<file path="src/rtl/mem_pkg.sv">
// Shared types and constants for the I/D memory arbiter.
// FSM encoding, default line size and the line-base helper.
package mem_pkg;

    typedef enum logic [1:0] {
        ST_IDLE    = 2'd0,
        ST_BURST_I = 2'd1,
        ST_BURST_D = 2'd2
    } state_t;

    localparam int LINE_WORDS_DEF = 4;
    localparam int WORD_OFF       = 2;

    function automatic logic [31:0] line_base(
        input logic [31:0] addr,
        input int          cnt_w
    );
        logic [31:0] mask;
        mask      = (32'd1 << (cnt_w + WORD_OFF)) - 32'd1;
        line_base = addr & ~mask;
    endfunction

endpackage

</file>
<file path="src/rtl/mem_burst_cnt.sv">
// Beat counter and in-line word address generator for one burst.
// The offset is OR-ed onto a cleared base, so it never carries into the tag.
module mem_burst_cnt
    import mem_pkg::*;
#(
    parameter int LINE_WORDS = LINE_WORDS_DEF
) (
    input  logic        i_clk,
    input  logic        i_rst_n,
    input  logic        i_load,
    input  logic        i_adv,
    input  logic [31:0] i_addr,
    output logic [31:0] o_addr,
    output logic        o_last
);

    localparam int CNT_W = $clog2(LINE_WORDS);

    logic [CNT_W-1:0] r_cnt;
    logic [31:0]      r_base;

    always_ff @(posedge i_clk or negedge i_rst_n) begin
        if (!i_rst_n) begin
            r_cnt  <= '0;
            r_base <= '0;
        end else if (i_load) begin
            r_cnt  <= '0;
            r_base <= line_base(i_addr, CNT_W);
        end else if (i_adv) begin
            r_cnt  <= r_cnt + CNT_W'(1);
        end
    end

    assign o_addr = r_base
                  | {{(32-CNT_W-WORD_OFF){1'b0}}, r_cnt, {WORD_OFF{1'b0}}};
    assign o_last = (r_cnt == CNT_W'(LINE_WORDS - 1));

endmodule

</file>
<file path="src/rtl/mem_arbiter.sv">
// Round-robin arbiter between I/D cache miss paths and a word-wide memory bus.
// Each grant runs one full-line burst; read beats return one cycle after handshake.
module mem_arbiter
    import mem_pkg::*;
#(
    parameter int LINE_WORDS = LINE_WORDS_DEF
) (
    input  logic        iCLK,
    input  logic        iRSTn,
    input  logic        iIreqVALID,
    input  logic [31:0] iIreqADDR,
    output logic        oIreqREADY,
    output logic [31:0] oIrdDATA,
    output logic        oIrdVALID,
    output logic        oIrdLAST,
    input  logic        iDreqVALID,
    input  logic        iDreqWE,
    input  logic [31:0] iDreqADDR,
    input  logic [31:0] iDwrDATA,
    output logic        oDreqREADY,
    output logic        oDwrACK,
    output logic [31:0] oDrdDATA,
    output logic        oDrdVALID,
    output logic        oDrdLAST,
    output logic        oMemVALID,
    output logic        oMemWE,
    output logic [31:0] oMemADDR,
    output logic [31:0] oMemWDATA,
    input  logic        iMemREADY,
    input  logic [31:0] iMemRDATA
);

    state_t      r_state;
    state_t      w_next;
    logic        r_rr_last;
    logic        r_we;
    logic        r_ireq_ready;
    logic        r_dreq_ready;
    logic [31:0] r_irdata;
    logic        r_irvalid;
    logic        r_irlast;
    logic [31:0] r_drdata;
    logic        r_drvalid;
    logic        r_drlast;

    logic        w_grant_i;
    logic        w_grant_d;
    logic        w_busy;
    logic        w_hs;
    logic        w_last;
    logic        w_in_i;
    logic        w_in_d;
    logic [31:0] w_addr;
    logic [31:0] w_req_addr;

    mem_burst_cnt #(
        .LINE_WORDS (LINE_WORDS)
    ) u_cnt (
        .i_clk   (iCLK),
        .i_rst_n (iRSTn),
        .i_load  (w_grant_i | w_grant_d),
        .i_adv   (w_hs),
        .i_addr  (w_req_addr),
        .o_addr  (w_addr),
        .o_last  (w_last)
    );

    assign w_in_i     = (r_state == ST_BURST_I);
    assign w_in_d     = (r_state == ST_BURST_D);
    assign w_busy     = w_in_i | w_in_d;
    assign w_hs       = oMemVALID & iMemREADY;
    assign w_req_addr = w_grant_i ? iIreqADDR : iDreqADDR;

    // r_rr_last = 1 means D was granted last; a tie goes to the other side.
    always_comb begin
        w_grant_i = 1'b0;
        w_grant_d = 1'b0;
        if (r_state == ST_IDLE) begin
            if (iIreqVALID && iDreqVALID) begin
                w_grant_i = r_rr_last;
                w_grant_d = !r_rr_last;
            end else begin
                w_grant_i = iIreqVALID;
                w_grant_d = iDreqVALID;
            end
        end
    end

    always_ff @(posedge iCLK or negedge iRSTn) begin
        if (!iRSTn) begin
            r_state      <= ST_IDLE;
            r_rr_last    <= 1'b1;
            r_we         <= 1'b0;
            r_ireq_ready <= 1'b0;
            r_dreq_ready <= 1'b0;
        end else begin
            r_state      <= w_next;
            r_ireq_ready <= w_grant_i;
            r_dreq_ready <= w_grant_d;
            if (w_grant_i) begin
                r_rr_last <= 1'b0;
                r_we      <= 1'b0;
            end else if (w_grant_d) begin
                r_rr_last <= 1'b1;
                r_we      <= iDreqWE;
            end
        end
    end

    always_comb begin
        w_next = r_state;
        unique case (r_state)
            ST_IDLE: begin
                if (w_grant_i)      w_next = ST_BURST_I;
                else if (w_grant_d) w_next = ST_BURST_D;
            end
            ST_BURST_I, ST_BURST_D: begin
                if (w_hs && w_last) w_next = ST_IDLE;
            end
            default: w_next = ST_IDLE;
        endcase
    end

    always_comb begin
        oMemVALID = 1'b0;
        oMemWE    = 1'b0;
        oMemADDR  = '0;
        oMemWDATA = '0;
        if (w_busy) begin
            oMemVALID = 1'b1;
            oMemWE    = r_we;
            oMemADDR  = w_addr;
            if (r_we) oMemWDATA = iDwrDATA;
        end
    end

    assign oDwrACK = w_hs & r_we;

    // Returned read beats and end-of-burst markers, one cycle after handshake.
    always_ff @(posedge iCLK or negedge iRSTn) begin
        if (!iRSTn) begin
            r_irdata  <= '0;
            r_irvalid <= 1'b0;
            r_irlast  <= 1'b0;
            r_drdata  <= '0;
            r_drvalid <= 1'b0;
            r_drlast  <= 1'b0;
        end else begin
            r_irvalid <= w_hs & w_in_i;
            r_irlast  <= w_hs & w_in_i & w_last;
            r_drvalid <= w_hs & w_in_d & !r_we;
            r_drlast  <= w_hs & w_in_d & w_last;
            if (w_hs && w_in_i)          r_irdata <= iMemRDATA;
            if (w_hs && w_in_d && !r_we) r_drdata <= iMemRDATA;
        end
    end

    assign oIreqREADY = r_ireq_ready;
    assign oDreqREADY = r_dreq_ready;
    assign oIrdDATA   = r_irdata;
    assign oIrdVALID  = r_irvalid;
    assign oIrdLAST   = r_irlast;
    assign oDrdDATA   = r_drdata;
    assign oDrdVALID  = r_drvalid;
    assign oDrdLAST   = r_drlast;

endmodule

</file>
<file path="config.mk">
export PLATFORM = ihp-sg13g2
export DESIGN_NAME = mem_arbiter
export DESIGN_NICKNAME = d
export VERILOG_FILES = /design/src/rtl/mem_pkg.sv /design/src/rtl/mem_burst_cnt.sv /design/src/rtl/mem_arbiter.sv
export SDC_FILE = /design/constraint.sdc
export NUM_CORES = 1
export LEC_CHECK = 0
export BUFFER_PORTS_ARGS = -buffer_cell sg13g2_buf_2
export CORE_UTILIZATION = 41
export CTS_BUF_LIST = sg13g2_buf_8
export CTS_CLUSTER_SIZE = 8
export DETAILED_ROUTE_END_ITERATION = 10
export PLACE_DENSITY = 0.82
export SLEW_MARGIN = 20
export SYNTH_ARGS = -nofsm -noshare
export SYNTH_HDL_FRONTEND = slang
export SYNTH_SLANG_ARGS = --single-unit
</file>
<file path="constraint.sdc">
create_clock -name iCLK -period 1.3 [get_ports iCLK]
set_input_delay 0.26 -clock iCLK [delete_from_list [all_inputs] [get_ports iCLK]]
set_output_delay 0.26 -clock iCLK [all_outputs]
set_load 0.1 [all_outputs]
</file>
Word-level counts from Yosys, hierarchy flattened
Index checks and enable logic that the tools add are counted.
- flip-flop bits (word level): 104
- output and inout bits: 137
- logic and storage cells: 61
- add/sub/neg operators: 1
- equality and inequality tests: 5
- muxes and demuxes: 20
- bitwise gates (word level): 10
- reductions and logical operators: 12
- operators by type and width (cell ; count):
    2-to-1 mux 32 bit ; 4
    OR 32 x 4 -> 32 bit ; 1
    2-to-1 mux 1 bit ; 10
    2-to-1 mux 2 bit ; 5
    AND 1 bit ; 7
    logical AND 1 bit ; 5
    == test 2 bit, second input constant ; 2
    case mux 2 bit (2 select lines) ; 1
    nonzero test 2 bit ; 2
    inequality test 3 bit, second input constant ; 1
    adder 2 x 1 -> 2 bit, second input constant ; 1
    == test 2 x 1 -> 1 bit, second input constant ; 1
    zero test 1 bit ; 2
    zero test 2 bit ; 1
    inequality test 2 bit, second input constant ; 1
    OR 1 bit ; 2
    AND reduction 2 bit ; 1
    OR reduction 2 bit ; 1

Depth between registers and ports, before layout
Gate-level depths: netlist of the first run.
- depth after elaboration: 7
- depth in mapped cells: 6

Hierarchy
Synthesis of the first run repeated with hierarchy kept, for this count alone.
- cells, all modules: 353
- area, all modules: 8520.4 um2
- by module, submodules not included (module ; times used ; cells each ; area each (um2) ; sequential area each (um2)):
    mem_arbiter ; 1 ; 282 ; 6373.9 ; 3625.2
    mem_burst_cnt ; 1 ; 71 ; 2146.4 ; 1469.7

Least setup slack after synthesis of the first run
Ideal clock, no wire load.
- kind: flip-flop to output port
- from: register r_state[1]
- to: output oMemADDR[10]
- arrival: 1.343 ns
- setup slack: -0.303 ns
- cell stages (with the launch flop): 4
- buffers on the path: 1
- cell sequence: dfrbpq_1 xor2_1 buf_1 and2_1
- word-level cells in the longest chain between the ends: 3
- elaborated cells on any way between the ends: 4
- classes of those cells: eq/ne (2); mux (1); bitwise (1)
- RTL lines (item ; RTL line ; RTL):
    start: declaration ; mem_arbiter.sv:33 ; state_t r_state;
    start signal: assignment ; mem_arbiter.sv:97 ; r_state <= w_next;
    == test 2 x 1 -> 1 bit / == test 2 bit (equally long branches) ; mem_arbiter.sv:68, mem_arbiter.sv:69 ;
    OR 1 bit (*) ; mem_arbiter.sv:70 ; assign w_busy = w_in_i | w_in_d;
    2-to-1 mux 32 bit (*) ; mem_arbiter.sv:129 ; if (w_busy) begin
    end: declaration ; mem_arbiter.sv:27 ; output logic [31:0] oMemADDR,
Every way passes the cells marked *; elsewhere a longest branch is shown, timed or not.

Final worst setup path of the first run
- from: register r_state[1]
- to: output oMemWDATA[0]
- word-level cells in the longest chain between the ends: 3
- elaborated cells on any way between the ends: 4
- classes of those cells: eq/ne (2); mux (1); bitwise (1)
- RTL lines (item ; RTL line ; RTL):
    == test 2 x 1 -> 1 bit / == test 2 bit (equally long branches) ; mem_arbiter.sv:68, mem_arbiter.sv:69 ;
    OR 1 bit (*) ; mem_arbiter.sv:70 ;
    2-to-1 mux 32 bit (*) ; mem_arbiter.sv:129 ;
    end: declaration ; mem_arbiter.sv:28 ; output logic [31:0] oMemWDATA,
Marked as above.

==> results of run 1 <==
-- worst register-to-register path, delay by kind of cell, from the launching register on --
family	cells	stage delay, ns
and+or+nand+nor	3	0.25
buffers and inverters	3	0.55
DFF	1	0.20
AOI/OAI and AO/OA	1	0.08
-- cell type report --
| type | count | area, um2 |
|---|---|---|
| multi-input combinational | 242 | 2927 |
| tie | 2 | 14.52 |
| inverter | 33 | 181.4 |
| clock buffer | 17 | 401.0 |
| fill | 751 | 5449 |
| clock inverter | 8 | 43.55 |
| timing repair buffer | 332 | 5759 |
| sequential | 104 | 5097 |
-- layout by cell type (no fill, tap or decap), types with 2 or more instances in the layout --
| master | count |
|---|---|
| tielo | 2 |
| nand3_1 | 5 |
| buf_4 | 4 |
| buf_16 | 73 |
| a21oi_1 | 30 |
| nand3b_1 | 2 |
| buf_2 | 207 |
| buf_1 | 38 |
| xor2_1 | 3 |
| buf_8 | 27 |
| mux2_1 | 65 |
| dfrbpq_1 | 103 |
| a22oi_1 | 28 |
| and2_2 | 64 |
| nor2_1 | 4 |
| inv_1 | 40 |
| nand2_1 | 33 |
-- worst paths after layout --
kind,start,to,cells past startpoint
max,r_state[1]$_DFFE_PN0P_,oMemWDATA[0],6
min,iDreqADDR[27],u_cnt.r_base[27]$_DFFE_PN0P_,3
min reg2reg,u_cnt.r_base[11]$_DFFE_PN0P_,u_cnt.r_base[11]$_DFFE_PN0P_,2
max reg2reg,r_state[1]$_DFFE_PN0P_,u_cnt.r_base[16]$_DFFE_PN0P_,7
max in group asynchronous,iRSTn,oDrdDATA[18]$_DFFE_PN0P_,3
min in group asynchronous,iRSTn,u_cnt.r_cnt[0]$_DFFE_PN0P_,2
-- power by group through the flow --
| stage | registers [W] | logic [W] | clock network, W |
|---|---|---|---|
| 2_1_floorplan | 0.0103 | 0.00530 | 0 |
| 3_3_place_gp | 0.00689 | 0.0144 | 0 |
| 3_5_place_dp | 0.00698 | 0.0146 | 0 |
| 4_1_cts | 0.00695 | 0.0151 | 0.00181 |
| 5_1_grt | 0.00708 | 0.0160 | 0.00194 |
| 6_report | 0.00695 | 0.0156 | 0.00177 |
-- sequential cells by signal (all words and copies together) (netlist names), 2 cells and up --
| register | flops |
|---|---|
| oDrdDATA | 32 |
| u_cnt.r_cnt | 2 |
| r_state | 2 |
| oIrdDATA | 32 |
| u_cnt.r_base | 28 |
-- cells by family (layout without fill, tap and decap cells) --
kind of cell / Yosys count / count (layout)
and+or+nand+nor: 115 / 115
buffers and inverters: 61 / 390
other: 1 / 2
DFF: 104 / 104
muxes: 65 / 65
xor gates and xnor gates: 3 / 3
AOI/OAI and AO/OA: 59 / 59
-- stage by stage --
stage | TNS (ns) | hold slack, ns | setup slack (ns) | utilization | power [W]
4_1_cts | -2.109 | 0.1889 | -0.06262 | 0.7139 | 0.02386
5_1_grt | -6.245 | 0.1815 | -0.1253 | 0.7258 | 0.02506
3_5_place_dp | 0 | 0.2864 | 0.04782 | 0.6772 | 0.02159
2_1_floorplan | -2.574 | 0.2727 | -0.08876 | - | 0.01563
6_report | -1.610 | 0.2026 | -0.05793 | 0.7258 | 0.02434
3_3_place_gp | 0 | 0.2848 | 0.1122 | 0.6772 | 0.02132
-- layer usage --
metal / vias up / share of wire / wire length, um / global-route usage
Metal4: 2 / 0.020 / 498 / 0.0007158
Metal5: - / 0.00049 / 12 / 0
Metal1: 2101 / - / - / -
Metal2: 2007 / 0.56 / 13650 / 0.2661
Metal3: 108 / 0.42 / 10400 / 0.1546
-- repair_timing --
item	in CTS	in global routing
pin swaps	18	11
setup endpoints to repair	63	89
resized for setup	63	24
setup buffers	3	3
==> results by group, run 1 <==
Power
  • Gate power share: 0.641
  • Peak VDD IR: 0.01998 V
  • Clock share of power: 0.073
  • Sw frac: 0.4369
  • Reg power frac: 0.286
  • Pleak: 546.4 nW
  • Pwr Density: 1687 mW/mm2
  • Pint: 0.01370 W
  • NetSw: 0.01063 W

Setup path
  • R2R setup slack: 0.09 ns
  • Worst path buffer plus inverter count: 3
  • CP max FO: 6
  • CP endpoint kind: output port
  • Most used cell, CP: and2_2
  • CP arrival: 1.10 ns
  • Critical Path Max Stage Delay: 0.20 ns
  • CP top delay family: simple AND/OR/NAND/NOR gates
  • CP Cell Sequence: xor2_1 > and2_2 > buf_8 > buf_2 > and2_2 > buf_16
  • Critical Path Start Type: register
  • Setup CP Type: register to output port
  • WP data required: 1.04 ns
  • Slowest CP cell: dfrbpq_2

GRT
  • Remaining Overflow, GRT: 0
  • Largest net degree at the start of global routing: 17
  • Number of global-route vias before repair: 4488
  • GRT Resource Usage Total: 0.1024
  • Global-route wire length before repair: 35.35 mm
  • Antenna violations before repair: 0

Yosys
  • Seq cells post-synth: 104
  • XOR/XNOR share of the synthesized area: 0.005216
  • Main combinational cell family by area after synthesis: multiplexers
  • Cells after Synth: 408
  • Yosys top cell area share: 0.6102
  • Most instantiated library cell after synthesis: dfrbpq_1
  • YS warnings: 1
  • Yosys cell types: 20
  • Compound-Gate Fraction of Synth Area: 0.07050
  • Multiplexer share of the synthesized area: 0.1413
  • Synth Flop Type: dfrbpq_1
  • Sequential area share after synthesis: 0.6102
  • Synthesized cell area: 0.008350 mm2
  • Cell taking the most area after synthesis: dfrbpq_1
  • Area contributors post-synth: dfrbpq_1 (61%), mux2_1 (14%), and2_1 (7.1%)
  • Most instantiated cells after synthesis: dfrbpq_1 (104), and2_1 (65), mux2_1 (65)
  • Simple-Gate Fraction of Synth Area: 0.1184
  • Syn_area_per_cell: 20.47 um2

Die
  • Rows: 37
  • Die H: 177.7 um
  • Top Ports: 271
  • Die area: 0.03158 mm2
  • Die W: 177.7 um
  • Initial Util: 0.4202
  • Tap cell count: 0
  • Core area: 0.01987 mm2

Place
  • Post-DP Area: 0.01346 mm2
  • Number of port buffers: 260
  • GPL Wtd Cong: 0.5787
  • DP Cell Count: 707
  • Post-DP HPWL: 20.04 mm

STA
  • Final worst-path cycle share: 1.045
  • Layout Skew: 0.003063 ns
  • Final setup vio count: 55
  • Final hold vios: 0
  • RSZ-0062 raised after global routing: yes
  • Max-fanout violation count: 1
  • F_max: 736.4 MHz
  • Post-layout minimum cycle time: 1.358 ns
  • Final WS setup: -0.05793 ns
  • Rel. slew slack: 0.8621
  • Pins Over Slew Limit: 0
  • Worst Max-Slew Pin Slew: 0.3457 ns

Routing
  • Antenna viol nets, final: 0
  • DR pass1 iterations: 4
  • Post-route DRC violation count: 0
  • Number of vias per cell: 5.715
  • DRT iter0 DRCs: 240
  • DR vias: 4218
  • DR WL/cell: 33.28 um
  • WL final: 24.56 mm

Finish
  • Finished Layout Cells: 738
  • P&R area growth vs syn: 72.73%
  • Final Cell Area: 0.01442 mm2
  • # nets final: 866
  • Ant diodes: 0
  • Share of layout cells above drive strength 1: 0.5149

Status
  • Failing checks: max-fanout violations, negative setup slack
  • Outcome: finished with violations

Clocking
  • Worst-path clk slew: 0.03 ns
  • Deepest level of the CTS H-tree: 4
  • CTS tree: built
  • Maximum clock insertion buffer count: 2
  • Cts bufs inserted: 17
  • Clk root buf: buf_8
  • Hold buffers post-CTS: 0
  • Clk Latency, worst-skew pair: 0.23 ns
  • Clk sinks: 104

Hold path
  • Hold/Removal Path Class: input port to register

Job
  • Max-cap violations: 0
No activity file was read; power rests on OpenSTA's default activity.
==> run 2: changes to the inputs <==
Settings changed: RECOVER_POWER set to 50.
==> run 2 against run 1 <==
The flow still finishes with violations (max-fanout violations, negative setup slack). Sequential power is essentially flat. Clock power about the same. Final area down 0.15%. Via count is 0.26% lower. Fmax up 0.22%. Sequential cell count unchanged. Sequential share of layout area increased by 0.053 points. Clock skew about the same. Critical path depth stayed put. Critical endpoint unchanged.
==> results by group, run 2 (synthesized netlist as in run 1, its figures left out) <==
Status
  • Outcome: finished with violations
  • Failing checks: max-fanout violations, negative setup slack

Setup path
  • Critical Path Start Type: register
  • CP top delay family: simple AND/OR/NAND/NOR gates
  • Slowest CP cell: dfrbpq_2
  • Most used cell, CP: and2_2
  • Worst path buffer plus inverter count: 3 (unchanged)
  • CP endpoint kind: output port
  • R2R setup slack: 0.04 ns (-0.05 ns)
  • WP data required: 1.04 ns (about the same)
  • Critical Path Max Stage Delay: 0.20 ns (about the same)
  • CP arrival: 1.10 ns (about the same)
  • Setup CP Type: register to output port
  • CP Cell Sequence: xor2_1 > and2_2 > buf_8 > buf_2 > and2_2 > buf_16
  • CP max FO: 6 (unchanged)

Die
  • Tap cell count: 0 (unchanged)
  • Die W: 177.7 um (unchanged)
  • Top Ports: 271 (unchanged)
  • Die area: 0.03158 mm2 (unchanged)
  • Die H: 177.7 um (unchanged)
  • Core area: 0.01987 mm2 (unchanged)
  • Rows: 37 (unchanged)
  • Initial Util: 0.4202 (unchanged)

STA
  • Final hold vios: 0 (unchanged)
  • RSZ-0062 raised after global routing: yes
  • Hold_ws: 0.2036 ns (+0.001034 ns)
  • Final WS setup: -0.05501 ns (+0.002921 ns)
  • F_max: 738.0 MHz (+0.22%)
  • Pins Over Slew Limit: 0 (unchanged)
  • Final worst-path cycle share: 1.042 (-0.002247)
  • Final setup vio count: 55 (unchanged)
  • Layout Skew: 0.003024 ns (-0.00003853 ns)
  • Worst Max-Slew Pin Slew: 0.3434 ns (-0.002334 ns)
  • Post-layout minimum cycle time: 1.355 ns (-0.002921 ns)
  • Rel. slew slack: 0.8631 (+0.0009310)
  • Max-fanout violation count: 1 (unchanged)
  • Setup TNS: -1.536 ns (+0.07366 ns)

Finish
  • Most frequent cells in the layout: buf_2 (201), dfrbpq_1 (103), buf_16 (73)
  • Share of layout cells above drive strength 1: 0.5041 (-0.01084)
  • # nets final: 866 (unchanged)
  • Ant diodes: 0 (unchanged)
  • Most common cell after layout, fill and taps aside: buf_2
  • Finished Layout Cells: 738 (unchanged)
  • P&R area growth vs syn: 72.47%

Clocking
  • Clk root buf: buf_8
  • Clk sinks: 104 (unchanged)
  • Worst-path clk slew: 0.03 ns (about the same)
  • Clk Latency, worst-skew pair: 0.23 ns (about the same)
  • Hold buffers post-CTS: 0 (unchanged)
  • Deepest level of the CTS H-tree: 4 (unchanged)
  • Cts bufs inserted: 17 (unchanged)
  • Maximum clock insertion buffer count: 2 (unchanged)
  • CTS tree: built

GRT
  • Global-route wire length before repair: 35.35 mm (unchanged)
  • GRT Resource Usage Total: 0.1024 (unchanged)
  • Largest net degree at the start of global routing: 17 (unchanged)
  • Number of global-route vias before repair: 4488 (unchanged)
  • Antenna violations before repair: 0 (unchanged)
  • Remaining Overflow, GRT: 0 (unchanged)

Place
  • Number of port buffers: 260 (unchanged)
  • GPL Wtd Cong: 0.5787 (unchanged)
  • Post-place setup slack: 0.04782 ns (unchanged)
  • Post-DP HPWL: 20.04 mm (unchanged)
  • DP Cell Count: 707 (unchanged)

Power
  • Pint: 0.01370 W (about the same)
  • NetSw: 0.01063 W (about the same)
  • Gate power share: 0.641 (about the same)
  • Clock share of power: 0.073 (about the same)
  • Sw frac: 0.4369 (about the same)
  • Pleak: 546.4 nW (about the same)
  • Reg power frac: 0.286 (about the same)
  • Pwr Density: 1689 mW/mm2 (+0.11%)
  • Peak VDD IR: 0.01998 V (about the same)

Routing
  • DRT iter0 DRCs: 260 (+8.3%)
  • Post-route DRC violation count: 0 (unchanged)
  • DR pass1 iterations: 4 (unchanged)
  • Antenna viol nets, final: 0 (unchanged)
  • Number of vias per cell: 5.701 (-0.26%)
  • DR vias: 4207 (-0.26%)
  • DR WL/cell: 33.23 um (-0.15%)
  • WL final: 24.53 mm (-0.15%)

Job
  • Max-cap violations: 0 (unchanged)

Hold path
  • Hold/Removal Path Class: input port to register
run 2: worst min-delay path, delay by kind of cell:
kind	cells	cell delay [ns]
buf+inv	1	0.06
simple gates	1	0.03
compound gates	1	0.05
run 2: timing repair:
action | in CTS | in global routing
hold endpoints to repair | 0 | 0
setup endpoints to repair | 63 | 89
resized for setup | 63 | 24
pin swaps | 18 | 11
setup buffers | 3 | 3
run 2: final cells by class:
class,instances,area [um2]
clock buffers,17,401.0
tie cells,2,14.52
inverters,33,181.4
repair buffers,332,5741
fillers,756,5470
multi-input cells,242,2923
clock inverters,8,43.55
flip-flops and latches,104,5097
run 2: worst paths after layout:
check                                             start                           end  cells after the start
hold / removal                            iDreqADDR[27]  u_cnt.r_base[27]$_DFFE_PN0P_                      3
min in group asynchronous                         iRSTn  u_cnt.r_base[16]$_DFFE_PN0P_                      2
hold reg to reg            u_cnt.r_base[11]$_DFFE_PN0P_  u_cnt.r_base[11]$_DFFE_PN0P_                      2
setup reg to reg                 r_state[1]$_DFFE_PN0P_  u_cnt.r_base[24]$_DFFE_PN0P_                      8
max in group asynchronous                         iRSTn  u_cnt.r_base[23]$_DFFE_PN0P_                      3
setup / recovery                 r_state[1]$_DFFE_PN0P_                  oMemWDATA[0]                      6
run 2: metal layers:
layer	track usage	wire length, um	part of all wire	vias up
Metal5	0	12	0.00049	-
Metal4	0.0007158	486	0.020	2
Metal3	0.1546	10390	0.42	94
Metal2	0.2661	13630	0.56	2009
Metal1	-	-	-	2102
run 2: power by group through the flow:
| stage | clock network (W) | registers, W | logic [W] |
|---|---|---|---|
| 6_report | 0.00177 | 0.00695 | 0.0156 |
| 3_3_place_gp | 0 | 0.00689 | 0.0144 |
| 5_1_grt | 0.00194 | 0.00708 | 0.0160 |
| 3_5_place_dp | 0 | 0.00698 | 0.0146 |
| 2_1_floorplan | 0 | 0.0103 | 0.00530 |
| 4_1_cts | 0.00181 | 0.00695 | 0.0151 |
run 2: stage by stage:
stage	cell area, um2	total power (W)	util
2_1_floorplan	8397	0.01563	-
3_3_place_gp	13460	0.02132	0.6772
3_5_place_dp	13460	0.02159	0.6772
4_1_cts	14190	0.02386	0.7139
5_1_grt	14400	0.02506	0.7247
6_report	14400	0.02433	0.7247
==> run 3: changes to the inputs <==
Settings changed: CORE_UTILIZATION 41 to 36, PLACE_DENSITY 0.82 to 0.74.
Clock period 1.3 ns to 1.6 ns, I/O delays scaled along.
==> run 3 against run 2 <==
The flow finishes with violations (max-fanout violations). Hold slack better by 0.062 ns. Sequential share of layout area up 4.2 points. Global-route usage down 1.5 points. Sequential cell count unchanged. Critical path depth down 1. Routed wire length down 6.7%. Clock skew up 0.00061 ns. Utilization down 15 points. Worst setup slack better by 0.16 ns. Final cell count down 0.95%. Power down 29%. Critical path type unchanged.
==> results by group, run 3 (synthesized netlist as in run 1, its figures left out) <==
Routing
  • Number of vias per cell: 5.495 (-3.6%)
  • DRT iter0 DRCs: 135 (-48%)
  • WL Metal2: 11.78 mm (-14%)
  • Metal3 routed WL: 10.73 mm (+3.2%)
  • Post-route DRC violation count: 0 (unchanged)
  • Metal4 WL post-DR: 366 um (-25%)
  • WL final: 22.87 mm (-6.7%)
  • Antenna viol nets, final: 0 (unchanged)
  • DR vias: 4017 (-4.5%)
  • DR WL/cell: 31.29 um (-5.8%)
  • DR pass1 iterations: 4 (unchanged)

Clocking
  • Number of buffers added for setup after CTS: 0 (-3)
  • Deepest level of the CTS H-tree: 4 (unchanged)
  • Clk Latency, worst-skew pair: 0.23 ns (about the same)
  • Maximum clock insertion buffer count: 2 (unchanged)
  • Clk root buf: buf_8
  • CTS tree: built
  • Hold buffers post-CTS: 0 (unchanged)
  • Clk sinks: 104 (unchanged)
  • Cts bufs inserted: 17 (unchanged)
  • Worst-path clk slew: 0.03 ns (about the same)

Place
  • GPL Wtd Cong: 0.6052 (+4.6%)
  • Post-DP HPWL: 19.33 mm (-3.5%)
  • Number of port buffers: 260 (unchanged)

STA
  • Worst Max-Slew Pin Slew: 0.4520 ns (+0.1087 ns)
  • Layout Skew: 0.003631 ns (+0.0006071 ns)
  • Hold_ws: 0.2656 ns (+0.06199 ns)
  • Final setup vio count: 0 (-100%)
  • Rel. slew slack: 0.8197 (-0.04334)
  • Final worst-path cycle share: 0.9340
  • RSZ-0062 raised after global routing: no
  • Post-layout minimum cycle time: 1.494 ns
  • Pins Over Slew Limit: 0 (unchanged)
  • Setup TNS: 0 ns (+1.536 ns)
  • F_max: 669.2 MHz
  • Final hold vios: 0 (unchanged)
  • Max-fanout violation count: 1 (unchanged)

Finish
  • Fillers: 1167 (+54%)
  • Most common cell after layout, fill and taps aside: buf_2
  • Most frequent cells in the layout: buf_2 (147), buf_1 (115), dfrbpq_1 (102)
  • # nets final: 859 (-0.81%)
  • Ant diodes: 0 (unchanged)
  • P&R area growth vs syn: 54.09%
  • Share of layout cells above drive strength 1: 0.3160 (-0.1881)

Setup path
  • Setup CP Type: register to output port
  • CP arrival: 1.17 ns (+0.07 ns)
  • CP endpoint kind: output port
  • CP max FO: 8 (+2)
  • WP data required: 1.28 ns (+0.24 ns)
  • Critical Path Start Type: register

Die
  • Core area: 0.02236 mm2 (+13%)
  • Die area: 0.03508 mm2 (+11%)
  • Die H: 187.3 um (+5.4%)
  • Top Ports: 271 (unchanged)
  • Tap cell count: 0 (unchanged)
  • Die W: 187.3 um (+5.4%)
  • Rows: 39 (+5.4%)
  • Initial Util: 0.3734 (-0.04678)

Status
  • Outcome: finished with violations
  • Failing checks: max-fanout violations

GRT
  • Largest net degree at the start of global routing: 17 (unchanged)
  • Number of global-route vias before repair: 4510 (+0.49%)
  • Antenna violations before repair: 0 (unchanged)
  • Global-route wire length before repair: 34.33 mm (-2.9%)
  • Remaining Overflow, GRT: 0 (unchanged)
  • GRT Resource Usage Total: 0.08717 (-0.01522)

Hold path
  • Hold/Removal Path Class: input port to register

Power
  • Pleak: 725.0 nW (+33%)
  • Peak VDD IR: 0.01279 V (-36%)
  • Pwr Density: 1335 mW/mm2 (-21%)

Job
  • Max-cap violations: 0 (unchanged)
==> run 3: cell type report <==
cell class | instances | area (um2) | share of cell area
clock inverters | 8 | 43.55 | 0.003385
inverters | 33 | 179.6 | 0.01396
repair buffers | 325 | 4326 | 0.3362
flip-flops and latches | 104 | 5098 | 0.3963
multi-input cells | 242 | 2803 | 0.2179
clock buffers | 17 | 401.0 | 0.03117
tie cells | 2 | 14.52 | 0.001128
==> run 3: repair_timing <==
action | in CTS | in global routing
setup endpoints to repair | 37 | 60
hold endpoints to repair | 0 | 0
pin swaps | 0 | 2
gates resized for setup | 21 | 10
==> run 3: stage by stage <==
stage,utilization,total power (W),cells,setup slack (ns),instance area [um2]
after detailed placement,0.5550,0.01577,706,0.1876,12410
after CTS,0.5797,0.01743,731,-0.01728,12960
after floorplan,-,0.01265,409,-0.03848,8359
after global placement,0.5547,0.01562,705,0.2263,12400
final,0.5754,0.01718,731,0.1056,12870
after global routing,0.5754,0.01778,731,0.01970,12870
==> run 3: power by group <==
part	internal, W	switching (W)
clock network	0.000790	0.000631
registers	0.00522	0.000428
logic	0.00302	0.00709
total	0.00903	0.00815
==> run 3: final timing paths <==
check                                       startpoint                      endpoint  slack, ns  depth (start not counted)
worst min-delay path                     iDreqADDR[15]  u_cnt.r_base[15]$_DFFE_PN0P_       0.27                          3
worst max-delay path            r_state[1]$_DFFE_PN0P_                 oMemWDATA[31]       0.11                          5
worst min register to register  r_state[0]$_DFFE_PN0P_        r_state[1]$_DFFE_PN0P_       0.29                          1
worst max register to register  r_state[0]$_DFFE_PN0P_      oDrdDATA[20]$_DFFE_PN0P_       0.35                          5
min in group asynchronous                        iRSTn    u_cnt.r_cnt[1]$_DFFE_PN0P_       0.43                          1
max in group asynchronous                        iRSTn      oIrdDATA[12]$_DFFE_PN0P_       0.51                          4
==> run 3: critical path, cell delays in order (launching register included) <==
cell	delay, ns
dfrbpq_2	0.23
xor2_1	0.15
and2_2	0.18
buf_1	0.13
and2_1	0.15
buf_16	0.11
==> run 3: metal layers <==
metal,track usage,up-vias,share of wire
Metal3,0.1464,69,0.47
Metal2,0.2069,1864,0.52
Metal4,0.001764,0,0.016
Metal5,0,-,0
Metal1,-,2084,-
